### config.mk
export PLATFORM = ihp-sg13g2
export DESIGN_NAME = controle_entrada_switch_flat
export DESIGN_NICKNAME = d
export VERILOG_FILES = /design/src/rtl/controle_entrada_switch_if.sv /design/src/rtl/controle_entrada_switch.sv /design/src/flat_wrapper.sv
export SDC_FILE = /design/constraint.sdc
export NUM_CORES = 1
export LEC_CHECK = 0
export BUFFER_PORTS_ARGS = -buffer_cell sg13g2_buf_2
export CORE_MARGIN = 35
export CORE_UTILIZATION = 56
export DETAILED_ROUTE_END_ITERATION = 10
export HOLD_SLACK_MARGIN = 0.15
export PLACE_DENSITY = 0.83
export SYNTH_ARGS = -nofsm -noshare
export SYNTH_HDL_FRONTEND = slang
export SYNTH_SLANG_ARGS = --single-unit
### constraint.sdc
create_clock -name clock -period 1.3 [get_ports clock]
set_input_delay 0.195 -clock clock [delete_from_list [all_inputs] [get_ports clock]]
set_output_delay 0.195 -clock clock [all_outputs]
set_load 0.02 [all_outputs]
### src/rtl/controle_entrada_switch_if.sv
// Handshake bundle between the board inputs, the control unit and the input controller.
// The slave modport is the controller side; the master modport drives the request, button and switches.
interface controle_entrada_switch_if #(
  parameter int DATA_WIDTH = 16
);
  logic                  estagioEntradaUC;
  logic                  botao;
  logic [DATA_WIDTH-1:0] switches;
  logic [DATA_WIDTH-1:0] dadoSwitch;
  logic                  estagioEntradaSwitch;
  logic                  estagioEntradaBanco;
  logic                  aguardando;

  modport master (
    output estagioEntradaUC,
    output botao,
    output switches,
    input  dadoSwitch,
    input  estagioEntradaSwitch,
    input  estagioEntradaBanco,
    input  aguardando
  );

  modport slave (
    input  estagioEntradaUC,
    input  botao,
    input  switches,
    output dadoSwitch,
    output estagioEntradaSwitch,
    output estagioEntradaBanco,
    output aguardando
  );
endinterface

### src/rtl/controle_entrada_switch.sv
// Input-instruction handshake controller: synchronizes and debounces the confirm button,
// captures the switch word on a fresh press and emits the Switch/Banco handshake pulses.
module controle_entrada_switch #(
  parameter int DATA_WIDTH      = 16,
  parameter int DEBOUNCE_CYCLES = 50000
) (
  input  logic                     clock,
  input  logic                     reset,
  controle_entrada_switch_if.slave bus
);

  localparam int CW = $clog2(DEBOUNCE_CYCLES) + 1;
  localparam logic [CW-1:0] C_LAST = CW'(DEBOUNCE_CYCLES - 1);

  typedef enum logic [2:0] {
    S_IDLE         = 3'd0,
    S_WAIT_PRESS   = 3'd1,
    S_CAPTURE      = 3'd2,
    S_WRITE        = 3'd3,
    S_WAIT_RELEASE = 3'd4
  } state_t;

  logic [1:0]            r_botao_sync;
  logic [DATA_WIDTH-1:0] r_sw_sync0;
  logic [DATA_WIDTH-1:0] r_sw_sync1;
  logic                  r_estavel;
  logic                  r_estavel_d;
  logic [CW-1:0]         r_cont;
  logic [DATA_WIDTH-1:0] r_dado;
  state_t                r_state;
  state_t                w_next_state;
  logic                  w_botao_s;
  logic                  w_pressao;
  logic                  w_load;

  assign w_botao_s = r_botao_sync[1];
  assign w_pressao = r_estavel & ~r_estavel_d;

  // Two-flop synchronizers for the button and the switch word
  always_ff @(posedge clock) begin
    if (reset) begin
      r_botao_sync <= 2'b00;
      r_sw_sync0   <= {DATA_WIDTH{1'b0}};
      r_sw_sync1   <= {DATA_WIDTH{1'b0}};
    end else begin
      r_botao_sync <= {r_botao_sync[0], bus.botao};
      r_sw_sync0   <= bus.switches;
      r_sw_sync1   <= r_sw_sync0;
    end
  end

  // Debouncer: accept a level change only after DEBOUNCE_CYCLES consecutive differing samples
  always_ff @(posedge clock) begin
    if (reset) begin
      r_estavel   <= 1'b0;
      r_estavel_d <= 1'b0;
      r_cont      <= {CW{1'b0}};
    end else begin
      r_estavel_d <= r_estavel;
      if (w_botao_s == r_estavel) begin
        r_cont <= {CW{1'b0}};
      end else if (r_cont == C_LAST) begin
        r_estavel <= ~r_estavel;
        r_cont    <= {CW{1'b0}};
      end else begin
        r_cont <= r_cont + CW'(1);
      end
    end
  end

  // State register and captured switch word
  always_ff @(posedge clock) begin
    if (reset) begin
      r_state <= S_IDLE;
      r_dado  <= {DATA_WIDTH{1'b0}};
    end else begin
      r_state <= w_next_state;
      if (w_load) begin
        r_dado <= r_sw_sync1;
      end else begin
        r_dado <= r_dado;
      end
    end
  end

  // Next-state logic; an abort in WAIT_PRESS wins over a simultaneous press
  always_comb begin
    w_next_state = r_state;
    w_load       = 1'b0;
    case (r_state)
      S_IDLE: begin
        if (bus.estagioEntradaUC) w_next_state = S_WAIT_PRESS;
        else                      w_next_state = S_IDLE;
      end
      S_WAIT_PRESS: begin
        if (!bus.estagioEntradaUC) begin
          w_next_state = S_IDLE;
        end else if (w_pressao) begin
          w_next_state = S_CAPTURE;
          w_load       = 1'b1;
        end else begin
          w_next_state = S_WAIT_PRESS;
        end
      end
      S_CAPTURE:      w_next_state = S_WRITE;
      S_WRITE:        w_next_state = S_WAIT_RELEASE;
      S_WAIT_RELEASE: begin
        if (!r_estavel) w_next_state = S_IDLE;
        else            w_next_state = S_WAIT_RELEASE;
      end
      default:        w_next_state = S_IDLE;
    endcase
  end

  assign bus.dadoSwitch           = r_dado;
  assign bus.estagioEntradaSwitch = (r_state == S_CAPTURE);
  assign bus.estagioEntradaBanco  = (r_state == S_WRITE);
  assign bus.aguardando           = (r_state == S_WAIT_PRESS);

endmodule

### src/flat_wrapper.sv
// flat-port wrapper written by rule: the top's interface ports become plain ports
module controle_entrada_switch_flat 
#(
  parameter int DATA_WIDTH      = 16,
  parameter int DEBOUNCE_CYCLES = 50000
)
  (clock, reset, bus_estagioEntradaUC, bus_botao, bus_switches, bus_dadoSwitch, bus_estagioEntradaSwitch, bus_estagioEntradaBanco, bus_aguardando);
  controle_entrada_switch_if #(.DATA_WIDTH(DATA_WIDTH)) bus_i ();
  input  logic clock;
  input  logic reset;
  input wire logic [$bits(bus_i.estagioEntradaUC)-1:0] bus_estagioEntradaUC;
  input wire logic [$bits(bus_i.botao)-1:0] bus_botao;
  input wire logic [$bits(bus_i.switches)-1:0] bus_switches;
  output wire logic [$bits(bus_i.dadoSwitch)-1:0] bus_dadoSwitch;
  output wire logic [$bits(bus_i.estagioEntradaSwitch)-1:0] bus_estagioEntradaSwitch;
  output wire logic [$bits(bus_i.estagioEntradaBanco)-1:0] bus_estagioEntradaBanco;
  output wire logic [$bits(bus_i.aguardando)-1:0] bus_aguardando;
  assign bus_i.estagioEntradaUC = bus_estagioEntradaUC;
  assign bus_i.botao = bus_botao;
  assign bus_i.switches = bus_switches;
  assign bus_dadoSwitch = bus_i.dadoSwitch;
  assign bus_estagioEntradaSwitch = bus_i.estagioEntradaSwitch;
  assign bus_estagioEntradaBanco = bus_i.estagioEntradaBanco;
  assign bus_aguardando = bus_i.aguardando;
  controle_entrada_switch #(.DATA_WIDTH(DATA_WIDTH), .DEBOUNCE_CYCLES(DEBOUNCE_CYCLES)) u_core (.clock(clock), .reset(reset), .bus(bus_i));
endmodule
### ihp-sg13g2_excerpts/config.mk
# Excerpt of ihp-sg13g2/config.mk
# The design's config.mk overrides what is set with ?=.
export DONT_USE_CELLS += \
sg13g2_lgcp_1 \
sg13g2_sighold \
sg13g2_slgcp_1 \
sg13g2_dfrbp_2
export MIN_ROUTING_LAYER    ?= Metal2
export MAX_ROUTING_LAYER    ?= Metal5
### ihp-sg13g2_excerpts/tech.lef
# Excerpt of ihp-sg13g2/lef/sg13g2_tech.lef
LAYER Metal2
  TYPE ROUTING ;
  DIRECTION VERTICAL ;
  PITCH 0.48 ;
  WIDTH 0.20 ;
END Metal2
LAYER Metal3
  TYPE ROUTING ;
  DIRECTION HORIZONTAL ;
  PITCH 0.42 ;
  WIDTH 0.20 ;
END Metal3
LAYER Metal4
  TYPE ROUTING ;
  DIRECTION VERTICAL ;
  PITCH 0.48 ;
  WIDTH 0.20 ;
END Metal4
LAYER Metal5
  TYPE ROUTING ;
  DIRECTION HORIZONTAL ;
  PITCH 0.42 ;
  WIDTH 0.20 ;
END Metal5
# Excerpt of ihp-sg13g2/lef/sg13g2_stdcell.lef
SITE CoreSite
  CLASS CORE ;
  SIZE 0.48 BY 3.78 ;
END CoreSite
### ihp-sg13g2_excerpts/setRC.tcl
# Excerpt of ihp-sg13g2/setRC.tcl
# kohm/um and pF/um, for estimates until the routed wires are extracted.
set_layer_rc -layer Metal2 -resistance 2.53519E-03 -capacitance 1.69121E-04
set_layer_rc -layer Metal3 -resistance 1.54329E-03 -capacitance 1.82832E-04
set_layer_rc -layer Metal4 -resistance 6.31424E-04 -capacitance 1.66454E-04
set_layer_rc -layer Metal5 -resistance 6.84051E-04 -capacitance 8.57431E-05
set_wire_rc -signal -resistance 2.07259E-03 -capacitance 1.73072E-04
set_wire_rc -clock -resistance 2.48603E-03 -capacitance 1.44812E-04
### ihp-sg13g2_excerpts/cells.lib
/* Excerpt of the cell library that the flow read, with its values unchanged. It holds, for a
   selection of cell families, the type with the most instances after synthesis of the first run.
   Some cells of the worst setup path after synthesis of the first run are included. Some of that
   path's arcs have their delay table, with only the index points near the path's slews and loads.
   Of an arc's conditions, only those that set its delay on the path are kept. Everything else is
   left out. */
/* ihp-sg13g2/lib/sg13g2_stdcell_typ_1p20V_25C.lib */
library (sg13g2_stdcell_typ_1p20V_25C) {
  delay_model : table_lookup;
  capacitive_load_unit (1,pf);
  leakage_power_unit : "1pW";
  time_unit : "1ns";
  voltage_unit : "1V";
  nom_temperature : 25;
  nom_voltage : 1.2;
  operating_conditions (sg13g2_stdcell_typ_1p20V_25C) {
    process : 1;
    temperature : 25;
    voltage : 1.2;
  }
  lu_table_template (TIMING_DELAY_7x7ds1) {
    variable_1 : input_net_transition;
    variable_2 : total_output_net_capacitance;
  }
  cell (sg13g2_a21o_2) {
    area : 14.5152;
    pin (X) {
      direction : "output";
      function : "((A1*A2)+B1)";
      max_capacitance : 0.6;
      timing () {
        related_pin : "A2";
        timing_sense : positive_unate;
        timing_type : combinational;
        when : "!B1";
        cell_rise (TIMING_DELAY_7x7ds1) {
          index_1 ("0.0966, 0.174");
          index_2 ("0.001, 0.0468, 0.078");
          values ( \
            "0.124156, 0.202096, 0.246234", \
            "0.149722, 0.229063, 0.273381" \
          );
        }
      }
    }
    pin (A1) {
      direction : "input";
      capacitance : 0.00289873;
    }
    pin (A2) {
      direction : "input";
      capacitance : 0.00289238;
    }
    pin (B1) {
      direction : "input";
      capacitance : 0.00274853;
    }
  }
  cell (sg13g2_a21oi_1) {
    area : 9.072;
    cell_leakage_power : 114.477;
    pin (Y) {
      direction : "output";
      function : "!((A1*A2)+B1)";
      max_capacitance : 0.3;
    }
    pin (A1) {
      direction : "input";
      capacitance : 0.00301392;
    }
    pin (A2) {
      direction : "input";
      capacitance : 0.00304949;
    }
    pin (B1) {
      direction : "input";
      capacitance : 0.00287829;
    }
  }
  cell (sg13g2_buf_8) {
    area : 23.5872;
    pin (X) {
      direction : "output";
      function : "A";
      max_capacitance : 2.4;
      timing () {
        related_pin : "A";
        timing_sense : positive_unate;
        timing_type : combinational;
        cell_rise (TIMING_DELAY_7x7ds1) {
          index_1 ("0.0186, 0.0966");
          index_2 ("0.001, 0.1872, 0.312");
          values ( \
            "0.0558704, 0.128711, 0.172578", \
            "0.0936785, 0.167695, 0.211413" \
          );
        }
      }
    }
    pin (A) {
      direction : "input";
      capacitance : 0.00856578;
    }
  }
  cell (sg13g2_dfrbpq_1) {
    area : 48.9888;
    cell_leakage_power : 510.516;
    pin (Q) {
      direction : "output";
      function : "IQ";
      max_capacitance : 0.3;
      timing () {
        related_pin : "CLK";
        timing_sense : non_unate;
        timing_type : rising_edge;
        cell_fall (TIMING_DELAY_7x7ds1) {
          index_1 ("0.0186, 0.0966");
          index_2 ("0.001, 0.0234");
          values ( \
            "0.154285, 0.209118", \
            "0.191894, 0.246853" \
          );
        }
      }
    }
    pin (CLK) {
      direction : "input";
      capacitance : 0.00276968;
    }
    pin (D) {
      direction : "input";
      capacitance : 0.00141962;
    }
    pin (RESET_B) {
      direction : "input";
      capacitance : 0.00508666;
    }
    ff (IQ,IQN) {
      clear : "RESET_B'";
      clocked_on : "CLK";
      next_state : "D";
    }
  }
  cell (sg13g2_nand2_1) {
    area : 7.2576;
    cell_leakage_power : 81.2456;
    pin (Y) {
      direction : "output";
      function : "!(A*B)";
      max_capacitance : 0.3;
    }
    pin (A) {
      direction : "input";
      capacitance : 0.00288593;
    }
    pin (B) {
      direction : "input";
      capacitance : 0.00297812;
    }
  }
  cell (sg13g2_nor2_2) {
    area : 10.8864;
    pin (Y) {
      direction : "output";
      function : "!(A+B)";
      max_capacitance : 0.3;
      timing () {
        related_pin : "A";
        timing_sense : negative_unate;
        timing_type : combinational;
        cell_fall (TIMING_DELAY_7x7ds1) {
          index_1 ("0.0186, 0.0966");
          index_2 ("0.001, 0.0234");
          values ( \
            "0.0236448, 0.0508169", \
            "0.0488899, 0.091966" \
          );
        }
      }
    }
    pin (A) {
      direction : "input";
      capacitance : 0.00580332;
    }
    pin (B) {
      direction : "input";
      capacitance : 0.00560432;
    }
  }
  cell (sg13g2_nor2b_1) {
    area : 9.072;
    cell_leakage_power : 130.258;
    pin (Y) {
      direction : "output";
      function : "!(A+!B_N)";
      max_capacitance : 0.3;
    }
    pin (A) {
      direction : "input";
      capacitance : 0.00292348;
    }
    pin (B_N) {
      direction : "input";
      capacitance : 0.00226593;
    }
  }
  cell (sg13g2_nor4_2) {
    area : 21.7728;
    pin (Y) {
      direction : "output";
      function : "!(A+B+C+D)";
      max_capacitance : 0.6;
      timing () {
        related_pin : "A";
        timing_sense : negative_unate;
        timing_type : combinational;
        cell_rise (TIMING_DELAY_7x7ds1) {
          index_1 ("0.0186, 0.0966");
          index_2 ("0.001, 0.0468, 0.078");
          values ( \
            "0.111204, 0.386114, 0.570494", \
            "0.13666, 0.41212, 0.597162" \
          );
        }
      }
    }
    pin (A) {
      direction : "input";
      capacitance : 0.00575888;
    }
    pin (B) {
      direction : "input";
      capacitance : 0.00571716;
    }
    pin (C) {
      direction : "input";
      capacitance : 0.00567206;
    }
    pin (D) {
      direction : "input";
      capacitance : 0.00553397;
    }
  }
  cell (sg13g2_or4_1) {
    area : 14.5152;
    pin (X) {
      direction : "output";
      function : "(A+B+C+D)";
      max_capacitance : 0.3;
      timing () {
        related_pin : "A";
        timing_sense : positive_unate;
        timing_type : combinational;
        cell_fall (TIMING_DELAY_7x7ds1) {
          index_1 ("0.0186, 0.0966, 0.174");
          index_2 ("0.001, 0.0234, 0.039");
          values ( \
            "0.186325, 0.273292, 0.314355", \
            "0.21251, 0.299456, 0.341238", \
            "0.231399, 0.318971, 0.360401" \
          );
        }
      }
    }
    pin (A) {
      direction : "input";
      capacitance : 0.00258785;
    }
    pin (B) {
      direction : "input";
      capacitance : 0.00249715;
    }
    pin (C) {
      direction : "input";
      capacitance : 0.00246439;
    }
    pin (D) {
      direction : "input";
      capacitance : 0.00238229;
    }
  }
  cell (sg13g2_xnor2_1) {
    area : 14.5152;
    cell_leakage_power : 194.767;
    pin (Y) {
      direction : "output";
      function : "!(A^B)";
      max_capacitance : 0.3;
    }
    pin (A) {
      direction : "input";
      capacitance : 0.00562179;
    }
    pin (B) {
      direction : "input";
      capacitance : 0.00508831;
    }
  }
}
The excerpt's cells in the synthesized netlist of the first run
Instances and area: dfrbpq_1 (count 72, area of all instances 3527.2 um2); nor2b_1 (count 40, area of all instances 362.9 um2); nand2_1 (count 39, area of all instances 283.0 um2); a21oi_1 (count 20, area of all instances 181.4 um2); xnor2_1 (count 10, area of all instances 145.2 um2); nor2_2 (count 10, area of all instances 108.9 um2); buf_8 (count 3, area of all instances 70.8 um2); nor4_2 (count 2, area of all instances 43.5 um2); or4_1 (count 2, area of all instances 29.0 um2); a21o_2 (count 1, area of all instances 14.5 um2); types not in the excerpt (19) (count 58, area of all instances 566.1 um2); all cells (count 257, area of all instances 5332.5 um2).

Cell delays on the worst setup path before layout of the first run
No wires, ideal clock.

Path kind: flip-flop to flip-flop. Launch clock arrival: 0.0000 ns.

Arcs: dfrbpq_1 (pins CLK to Q, edge in and out rise to fall, input slew 0.0000 ns, load 0.0228 pF, cell delay 0.1986 ns); or4_1 (pins A to X, edge in and out fall to fall, input slew 0.0769 ns, load 0.0058 pF, cell delay 0.2246 ns); nor4_2 (pins A to Y, edge in and out fall to rise, input slew 0.0511 ns, load 0.0060 pF, cell delay 0.1520 ns); a21o_2 (pins A2 to X, edge in and out rise to rise, input slew 0.1206 ns, load 0.0176 pF, cell delay 0.1605 ns); buf_8 (pins A to X, edge in and out rise to rise, input slew 0.0543 ns, load 0.0576 pF, cell delay 0.0955 ns); nor2_2 (pins A to Y, edge in and out rise to fall, input slew 0.0430 ns, load 0.0014 pF, cell delay 0.0322 ns).

Data arrival time: 0.8632 ns. Required time: 1.1805 ns. Setup slack: 0.3172 ns.

==> results by group, run 1 <==
Outcome
  – Status: finished with violations
  – Failing checks: fanout limit

Global route
  – Largest net degree at the start of global routing: 17
  – Layer with the highest usage: Metal2
  – Total GRT Usage: 4.26%
  – Initial antenna violation count: 0
  – Vias in the first global route: 2065
  – Metal2 Use GR: 12.2%
  – First-pass GRT wire length: 13400 µm
  – GRT overflow: 0
  – Metal3 Track Usage GR: 5.58%
  – Grt Metal4 use: 0%

Clock tree
  – CTS tree: built
  – Htree depth: 4
  – Clock root cell: buf_4
  – Post-CTS Setup Bufs: 0
  – TritonCTS Sinks: 72
  – Post-CTS sizing: 0
  – Post-CTS Hold Buffers: 19
  – Worst-path clk slew: 0.03 ns
  – Clock Path Buffers: 2
  – Number of CTS-inserted buffers: 17
  – Clock latency at the later pin of the worst-skew pair: 0.33 ns

Drt
  – Drt pass-1 iters: 4
  – Average wire per cell in the routed design: 20.3 µm
  – Vias: 2001
  – DRC: 0
  – Initial drt markers: 115
  – DRT Wirelength: 8430 µm
  – Vias per cell: 4.82
  – Final ANT Viol Nets: 0

Worst setup path
  – Worst setup EP type: register
  – Levels on crit path: 5
  – Worst Path Class, Setup: register to register
  – Depth of the worst register-to-register path: 5
  – FF-to-FF setup slack: 0.14 ns
  – Crit start category: register
  – Largest stage delay, worst path: 0.24 ns
  – CP required: 1.50 ns
  – Slowest stage cell, crit path: dfrbpq_1
  – Crit path max-delay family: simple AND/OR/NAND/NOR gates
  – WP buf/inv: 1
  – Crit-path max FO: 6
  – Cell Chain, Critical Path: nand4_1 -> buf_1 -> nor4_2 -> nand3_1 -> a21oi_1
  – Crit path arrival time: 1.36 ns

Yosys
  – Top post-synthesis cells by area: dfrbpq_1, nor2b_1, nand2_1
  – Synthesized cell area: 5330 µm²
  – Top cells by count, synth: dfrbpq_1, nor2b_1, nand2_1
  – Register area share after synthesis: 66.1%
  – Seq cells post-synth: 72
  – Main synth FF type: dfrbpq_1
  – Most common cell in the netlist: dfrbpq_1
  – Cell variety after synth: 29
  – Syn Area/Cell: 20.7 µm²
  – Synth warn: 1
  – Largest area contributor in the netlist: dfrbpq_1
  – Yosys top cell area share: 66.1%
  – Mapped Cells: 257

Final layout
  – Layout Cells excl Fill: 415
  – Nets: 429
  – Area Overhead vs Synth: 29.9%
  – Antenna cell count: 0
  – Share of cells above drive strength 1: 16.9%

Floorplan
  – Core footprint: 9210 µm²
  – Chip Height: 168 µm
  – Die ar.: 28100 µm²
  – Row count: 25
  – Tap cells: 0
  – Die width: 168 µm
  – Io pins: 39
  – Initial Utilization: 57.9%

STA
  – Max-fanout violation count: 1
  – Slew Viols, Final: 0
  – Hold slack: 0.258 ns
  – Worst-margin pin slew: 0.222 ns
  – Final setup viols: 0
  – Slew HR: 91.1%
  – Final min period: 1.16 ns
  – Final hold vios: 0
  – RSZ-0062 raised after global routing: false
  – Setup tns final: 0 ns
  – Final worst-path cycle share: 89.2%
  – Worst Skew: 0.00588 ns
  – Highest Clock Rate: 0.863 GHz

Pwr
  – Leakage power total: 187 nW
  – PD cells: 682 nW/µm²
  – Peak supply drop: 4840 µV

Placement
  – Placed cell count: 371
  – Global placement routability congestion: 0.480
  – Port bufs: 38
  – Placed wire-length estimate: 6160 µm

Worst hold path
  – Hold path depth: 1
  – Class of the worst hold path: register to register

Flow run
  – MaxCap Viol Count: 0
-- area by class of cell --
type,instances,area (µm²)
Clock buffer,17,392
Clock inverter,8,43.5
Fill cell,375,2280
Inverter,5,27.2
Multi-Input combinational cell,167,1620
Sequential cell,72,3530
Tie cell,72,523
Timing Repair Buffer,74,797
-- power breakdown --
part           total (mW)  switching [mW]  internal, mW
clock                1.53           0.584         0.944
combinational       0.140          0.0626        0.0773
sequential           3.05         0.00851          3.05
total                4.72           0.655          4.07
-- final timing paths --
check	endpoint	startpoint
worst max-delay path	u_core.r_cont[15]	u_core.r_cont[0]
worst min-delay path	u_core.r_sw_sync1[6]	u_core.r_sw_sync0[6]
worst min register to register	u_core.r_sw_sync1[6]	u_core.r_sw_sync0[6]
worst max register to register	u_core.r_cont[15]	u_core.r_cont[0]
-- registers in the layout, summed over array words and instances (netlist names) --
signal,flops
u_core.r_cont,17
u_core.bus.dadoSwitch,16
u_core.r_sw_sync0,16
u_core.r_sw_sync1,16
u_core.r_state,3
u_core.r_botao_sync,2
u_core.r_estavel,1
u_core.r_estavel_d,1
-- cells in the final DEF (no fill, tap or decap), drive strengths merged --
| master | netlist | routed |
|---|---|---|
| o21ai | 1 | 1 |
| nor2b | 40 | 40 |
| and2 | 1 | 1 |
| nor3 | 4 | 4 |
| dfrbpq | 72 | 72 |
| nand2b | 1 | 1 |
| xnor2 | 10 | 10 |
| xor2 | 5 | 5 |
| nand3 | 5 | 5 |
| a21oi | 20 | 20 |
| a21o | 2 | 2 |
| nor2 | 20 | 20 |
| buf | 12 | 72 |
| or4 | 2 | 2 |
| dlygate4sd3 | 0 | 19 |
| nor4 | 5 | 5 |
| or3 | 2 | 2 |
| mux2 | 1 | 1 |
| nand4 | 6 | 6 |
| inv | 5 | 13 |
| and4 | 2 | 2 |
| tiehi | 1 | 72 |
| nand2 | 39 | 39 |
| nand3b | 1 | 1 |
-- through the flow --
step                setup WS [ns]  instance area [µm²]  total power [mW]  util (%)
finish                      0.141                 6930              4.72      75.2
global route               0.0147                 6930              4.86      75.2
CTS                         0.126                 6930              4.74      75.2
detailed placement          0.181                 6180              3.18      67.1
global placement            0.225                 6180              3.18      67.1
floorplan                   0.317                 5850              3.15         -
-- metal layers --
| metal | wire (µm) | vias up | share of wire (%) |
|---|---|---|---|
| Metal2 | 5040 | 813 | 60 |
| Metal5 | 0 | - | 0 |
| Metal1 | - | 1138 | - |
| Metal3 | 3150 | 50 | 37 |
| Metal4 | 248 | 0 | 2.9 |
-- cells by family after synthesis --
group                  after synthesis  synth area share, %
other                                1                0.136
flip-flops                          72                 66.1
buffers and inverters               17                 3.37
XOR/XNOR                            15                 4.08
AO/OA/AOI/OAI                       23                 4.08
AND/OR/NAND/NOR                    128                 21.8
multiplexers                         1                0.340
Power figures use the tool's default switching activity.
==> run 2, diff against run 1 <==
--- a/config.mk
+++ b/config.mk
@@ -11,6 +11,7 @@
 export DETAILED_ROUTE_END_ITERATION = 10
 export HOLD_SLACK_MARGIN = 0.15
 export PLACE_DENSITY = 0.83
+export RECOVER_POWER = 25
 export SYNTH_ARGS = -nofsm -noshare
 export SYNTH_HDL_FRONTEND = slang
 export SYNTH_SLANG_ARGS = --single-unit
==> results by group, run 2 (synthesis results as in run 1) <==
Placement
  – Port bufs: 38 (unchanged)
  – Placed cell count: 371 (unchanged)
  – Global placement routability congestion: 0.480 (unchanged)
  – Placed wire-length estimate: 6160 µm (unchanged)

Floorplan
  – Tap cells: 0 (unchanged)
  – Die ar.: 28100 µm² (unchanged)
  – Initial Utilization: 57.9% (unchanged)
  – Die width: 168 µm (unchanged)
  – Core footprint: 9210 µm² (unchanged)
  – Chip Height: 168 µm (unchanged)
  – Row count: 25 (unchanged)
  – Io pins: 39 (unchanged)

STA
  – Max-fanout violation count: 1 (unchanged)
  – Slew HR: 91.4% (was 91.1%)
  – RSZ-0062 raised after global routing: false (unchanged)
  – Final min period: 1.16 ns (about the same)
  – Final worst-path cycle share: 89.4% (was 89.2%)
  – Final hold vios: 0 (unchanged)
  – Worst Skew: 0.00405 ns (was 0.00588 ns)
  – Slew Viols, Final: 0 (unchanged)
  – Highest Clock Rate: 0.860 GHz (was 0.863 GHz)
  – Setup tns final: 0 ns (unchanged)
  – Final setup viols: 0 (unchanged)
  – Worst-margin pin slew: 0.216 ns (was 0.222 ns)

Final layout
  – Fillers: 379 (was 375)
  – Largest Register: u_core.r_cont (unchanged)
  – Antenna cell count: 0 (unchanged)
  – Area Overhead vs Synth: 29.6% (was 29.9%)
  – Layout Cells excl Fill: 415 (unchanged)
  – Final core utilization: 75.1% (was 75.2%)
  – Max reg flops: 17 (unchanged)
  – Share of cells above drive strength 1: 14.9% (was 16.9%)
  – Most frequent cells in the layout: dfrbpq_1, tiehi, nor2b_1, nand2_1, buf_2 (unchanged)
  – Nets: 429 (unchanged)

Drt
  – Drt pass-1 iters: 4 (unchanged)
  – Vias per cell: 4.81 (was 4.82)
  – Vias: 1995 (was 2001)
  – DRC: 0 (unchanged)
  – Final ANT Viol Nets: 0 (unchanged)
  – DRT Wirelength: 8410 µm (was 8430 µm)
  – Initial drt markers: 114 (was 115)
  – Average wire per cell in the routed design: 20.3 µm (about the same)

Worst setup path
  – Worst setup EP type: register (unchanged)
  – Crit path arrival time: 1.36 ns (about the same)
  – Slowest stage cell, crit path: dfrbpq_1 (unchanged)
  – Levels on crit path: 5 (unchanged)
  – WP buf/inv: 1 (unchanged)
  – Crit start category: register (unchanged)
  – Crit-path max FO: 6 (unchanged)
  – Crit path max-delay family: simple AND/OR/NAND/NOR gates (unchanged)
  – FF-to-FF setup slack: 0.14 ns (about the same)
  – CP required: 1.50 ns (about the same)
  – Depth of the worst register-to-register path: 5 (unchanged)
  – Largest stage delay, worst path: 0.24 ns (about the same)
  – Reg2Reg Launch Point: u_core.r_cont[0] (unchanged)
  – Worst Path Class, Setup: register to register (unchanged)
  – Cell Chain, Critical Path: nand4_1 -> buf_1 -> nor4_2 -> nand3_1 -> a21oi_1 (unchanged)
  – R2R Path End: u_core.r_cont[15] (unchanged)

Clock tree
  – Clock root cell: buf_4 (unchanged)
  – Post-CTS Setup Bufs: 0 (unchanged)
  – Clock Path Buffers: 2 (unchanged)
  – Clock latency at the later pin of the worst-skew pair: 0.33 ns (about the same)
  – CTS tree: built (unchanged)
  – Htree depth: 4 (unchanged)
  – TritonCTS Sinks: 72 (unchanged)
  – Number of CTS-inserted buffers: 17 (unchanged)
  – Worst-path clk slew: 0.03 ns (about the same)

Global route
  – GRT overflow: 0 (unchanged)
  – Total GRT Usage: 4.26% (unchanged)
  – Initial antenna violation count: 0 (unchanged)
  – First-pass GRT wire length: 13400 µm (unchanged)
  – Largest net degree at the start of global routing: 17 (unchanged)
  – Vias in the first global route: 2065 (unchanged)

Pwr
  – Leakage power total: 187 nW (about the same)
  – Pwr Total: 4.72 mW (about the same)
  – PD cells: 682 nW/µm² (about the same)
  – Peak supply drop: 4890 µV (was 4840 µV)

Outcome
  – Failing checks: fanout limit (unchanged)
  – Status: finished with violations (unchanged)

Worst hold path
  – Source of the worst hold timing path: u_core.r_sw_sync0[8] (was u_core.r_sw_sync0[6])
  – Hold path endpoint: u_core.r_sw_sync1[8] (was u_core.r_sw_sync1[6])
  – Hold path depth: 1 (unchanged)
  – Class of the worst hold path: register to register (unchanged)

Flow run
  – MaxCap Viol Count: 0 (unchanged)
## run 2: changes by cell type in the layout (fill, tap and decap cells not counted)
cell   change
buf_1      +8
buf_2      -8
## run 2: report_power, final
| part | internal [mW] | total, mW | switching, mW |
|---|---|---|---|
| clock | 0.943 | 1.52 | 0.581 |
| sequential | 3.05 | 3.05 | 0.00860 |
| combinational | 0.0770 | 0.140 | 0.0625 |
| total | 4.07 | 4.72 | 0.652 |
## run 2: repair_timing
item / CTS / global route
hold buffers: 19 / 0
gates resized for setup: 0 / 0
endpoints found under the hold margin: 20 / 0
## run 2: metal layers
layer / wire [µm] / GRT usage (%) / share of wire, %
Metal2: 5050 / 12.2 / 60
Metal3: 3080 / 5.58 / 37
Metal4: 274 / 0 / 3.3
Metal5: 0 / 0 / 0
## run 2: per-stage QoR
step                      setup WS, ns  hold slack [ns]  area (µm²)
after floorplan                  0.317            0.246        5850
after global placement           0.225            0.247        6180
after detailed placement         0.181            0.248        6180
after CTS                        0.126            0.259        6930
after global routing            0.0147            0.269        6910
final                            0.138            0.256        6910
## run 2: worst max path at each step
| stage | start | slack (ns) | to |
|---|---|---|---|
| finish | u_core.r_cont[0] | 0.14 | u_core.r_cont[15] |
| global route | u_core.r_state[0] | 0.01 | bus_estagioEntradaBanco |
| CTS | u_core.r_state[0] | 0.13 | bus_estagioEntradaBanco |
| detailed placement | u_core.r_cont[0] | 0.18 | u_core.r_cont[15] |
| global placement | u_core.r_cont[0] | 0.22 | u_core.r_cont[16] |
| floorplan | u_core.r_cont[5] | 0.32 | u_core.r_cont[14] |
## run 2: cell type report
class | count | area, µm² | area share, %
inverter | 5 | 27.2 | 0.394
sequential | 72 | 3530 | 51.0
multi-input combinational | 167 | 1620 | 23.4
tie | 72 | 523 | 7.56
clock inverter | 8 | 43.5 | 0.630
clock buffer | 17 | 392 | 5.67
timing repair buffer | 74 | 782 | 11.3
==> run 3, diff against run 2 <==
--- a/config.mk
+++ b/config.mk
@@ -7,10 +7,10 @@
 export LEC_CHECK = 0
 export BUFFER_PORTS_ARGS = -buffer_cell sg13g2_buf_2
 export CORE_MARGIN = 35
-export CORE_UTILIZATION = 56
+export CORE_UTILIZATION = 50
 export DETAILED_ROUTE_END_ITERATION = 10
 export HOLD_SLACK_MARGIN = 0.15
-export PLACE_DENSITY = 0.83
+export PLACE_DENSITY = 0.75
 export RECOVER_POWER = 25
 export SYNTH_ARGS = -nofsm -noshare
 export SYNTH_HDL_FRONTEND = slang
==> results by group, run 3 (synthesis results as in run 1) <==
Drt
  – Vias: 2011 (was 1995)
  – DRC: 0 (unchanged)
  – Vias per cell: 4.82 (was 4.81)
  – Wire length on Metal3: 3150 µm (was 3080 µm)
  – Average wire per cell in the routed design: 20.2 µm (was 20.3 µm)
  – Initial drt markers: 117 (was 114)
  – Metal4 WL: 299 µm (was 274 µm)
  – Final ANT Viol Nets: 0 (unchanged)
  – DRT Wirelength: 8420 µm (was 8410 µm)
  – Metal2 WL: 4970 µm (was 5050 µm)
  – Drt pass-1 iters: 4 (unchanged)

Outcome
  – Failing checks: fanout limit (unchanged)
  – Status: finished with violations (unchanged)

Floorplan
  – Core footprint: 10100 µm² (was 9210 µm²)
  – Row count: 26 (was 25)
  – Tap cells: 0 (unchanged)
  – Chip Height: 173 µm (was 168 µm)
  – Die width: 173 µm (was 168 µm)
  – Initial Utilization: 52.6% (was 57.9%)
  – Io pins: 39 (unchanged)
  – Die ar.: 30000 µm² (was 28100 µm²)

Final layout
  – Most frequent cells in the layout: dfrbpq_1, tiehi, nor2b_1, nand2_1, buf_2 (unchanged)
  – Antenna cell count: 0 (unchanged)
  – Share of cells above drive strength 1: 16.5% (was 14.9%)
  – Nets: 431 (was 429)
  – Max reg flops: 17 (unchanged)
  – Largest Register: u_core.r_cont (unchanged)
  – Area Overhead vs Synth: 30.3% (was 29.6%)

Worst setup path
  – Crit-path max FO: 6 (unchanged)
  – Slowest stage cell, crit path: nor4_2 (was dfrbpq_1)
  – Crit path arrival time: 1.37 ns (was 1.36 ns)
  – CP required: 1.50 ns (about the same)
  – Crit start category: register (unchanged)
  – Worst setup EP type: register (unchanged)
  – Largest stage delay, worst path: 0.24 ns (about the same)
  – Worst Path Class, Setup: register to register (unchanged)
  – Cell Chain, Critical Path: nand4_1 -> buf_1 -> nor4_2 -> nand3_1 -> a21oi_1 (unchanged)

Placement
  – Port bufs: 38 (unchanged)
  – Placed wire-length estimate: 6260 µm (was 6160 µm)
  – Global placement routability congestion: 0.494 (was 0.480)
  – Pre-CTS setup slack: 0.139 ns (was 0.181 ns)

Worst hold path
  – Class of the worst hold path: register to register (unchanged)

STA
  – Final min period: 1.18 ns (was 1.16 ns)
  – Setup tns final: 0 ns (unchanged)
  – Final hold vios: 0 (unchanged)
  – Slew HR: 90.3% (was 91.4%)
  – Highest Clock Rate: 0.850 GHz (was 0.860 GHz)
  – Final worst-path cycle share: 90.5% (was 89.4%)
  – RSZ-0062 raised after global routing: false (unchanged)
  – Worst Skew: 0.00320 ns (was 0.00405 ns)
  – Max-fanout violation count: 1 (unchanged)
  – Hold slack: 0.256 ns (about the same)
  – Slew Viols, Final: 0 (unchanged)
  – PnR worst setup slack: 0.123 ns (was 0.138 ns)
  – Final setup viols: 0 (unchanged)
  – Worst-margin pin slew: 0.242 ns (was 0.216 ns)

Clock tree
  – TritonCTS Sinks: 72 (unchanged)
  – Clock Path Buffers: 2 (unchanged)
  – Htree depth: 4 (unchanged)
  – Worst-path clk slew: 0.03 ns (about the same)
  – Post-CTS Setup Bufs: 0 (unchanged)
  – Post-CTS sizing: 0 (unchanged)
  – Post-CTS Hold Buffers: 20 (was 19)
  – Clock root cell: buf_4 (unchanged)
  – CTS tree: built (unchanged)
  – Clock latency at the later pin of the worst-skew pair: 0.33 ns (about the same)
  – Number of CTS-inserted buffers: 17 (unchanged)

Pwr
  – Peak supply drop: 6470 µV (was 4890 µV)
  – Pwr Total: 4.71 mW (was 4.72 mW)
  – Leakage power total: 241 nW (was 187 nW)
  – PD cells: 678 nW/µm² (was 682 nW/µm²)

Global route
  – Largest net degree at the start of global routing: 17 (unchanged)
  – Initial antenna violation count: 0 (unchanged)
  – Total GRT Usage: 3.96% (was 4.26%)
  – GRT overflow: 0 (unchanged)
  – First-pass GRT wire length: 13400 µm (about the same)
  – Vias in the first global route: 2040 (was 2065)

Flow run
  – MaxCap Viol Count: 0 (unchanged)
==> run 3: worst paths after layout <==
| path | start | cells after the start | to | slack (ns) |
|---|---|---|---|---|
| worst max-delay path | u_core.r_cont[1] | 5 | u_core.r_cont[15] | 0.12 |
| worst min-delay path | u_core.r_sw_sync0[12] | 1 | u_core.r_sw_sync1[12] | 0.26 |
| worst min register to register | u_core.r_sw_sync0[12] | 1 | u_core.r_sw_sync1[12] | 0.26 |
| worst max register to register | u_core.r_cont[1] | 5 | u_core.r_cont[15] | 0.12 |
==> run 3: routing by layer <==
| metal | share of wire (%) | vias to the layer above | track usage [%] |
|---|---|---|---|
| Metal3 | 37 | 42 | 5.69 |
| Metal4 | 3.6 | 0 | 0 |
| Metal2 | 59 | 832 | 10.7 |
| Metal5 | 0 | - | 0 |
| Metal1 | - | 1137 | - |
==> run 3: per-stage QoR <==
step	std cells	cell area (µm²)	utilization, %
after global placement	372	6190	61.0
after CTS	417	6950	68.5
after detailed placement	372	6190	61.0
final	417	6950	68.5
after global routing	417	6950	68.5
after floorplan	328	5850	-
==> run 3: layout make-up <==
type | count | area [µm²]
sequential | 72 | 3530
fill | 469 | 3190
multi-input combinational | 167 | 1620
timing repair buffer | 76 | 818
tie | 72 | 523
clock buffer | 17 | 392
clock inverter | 8 | 43.5
inverter | 5 | 27.2
==> run 3: where the power goes <==
part           total [mW]  switching, mW  internal, mW
Sequential           3.05        0.00810          3.05
Combinational       0.140         0.0613        0.0786
Clock                1.51          0.571         0.944
Total                4.71          0.640          4.07
==> run 3: worst max-delay path, delay by kind of cell (launching register included) <==
kind / cells / cell delay, ns
flip-flops: 1 / 0.23
buffers and inverters: 1 / 0.17
AO/OA/AOI/OAI: 1 / 0.10
AND/OR/NAND/NOR: 3 / 0.55
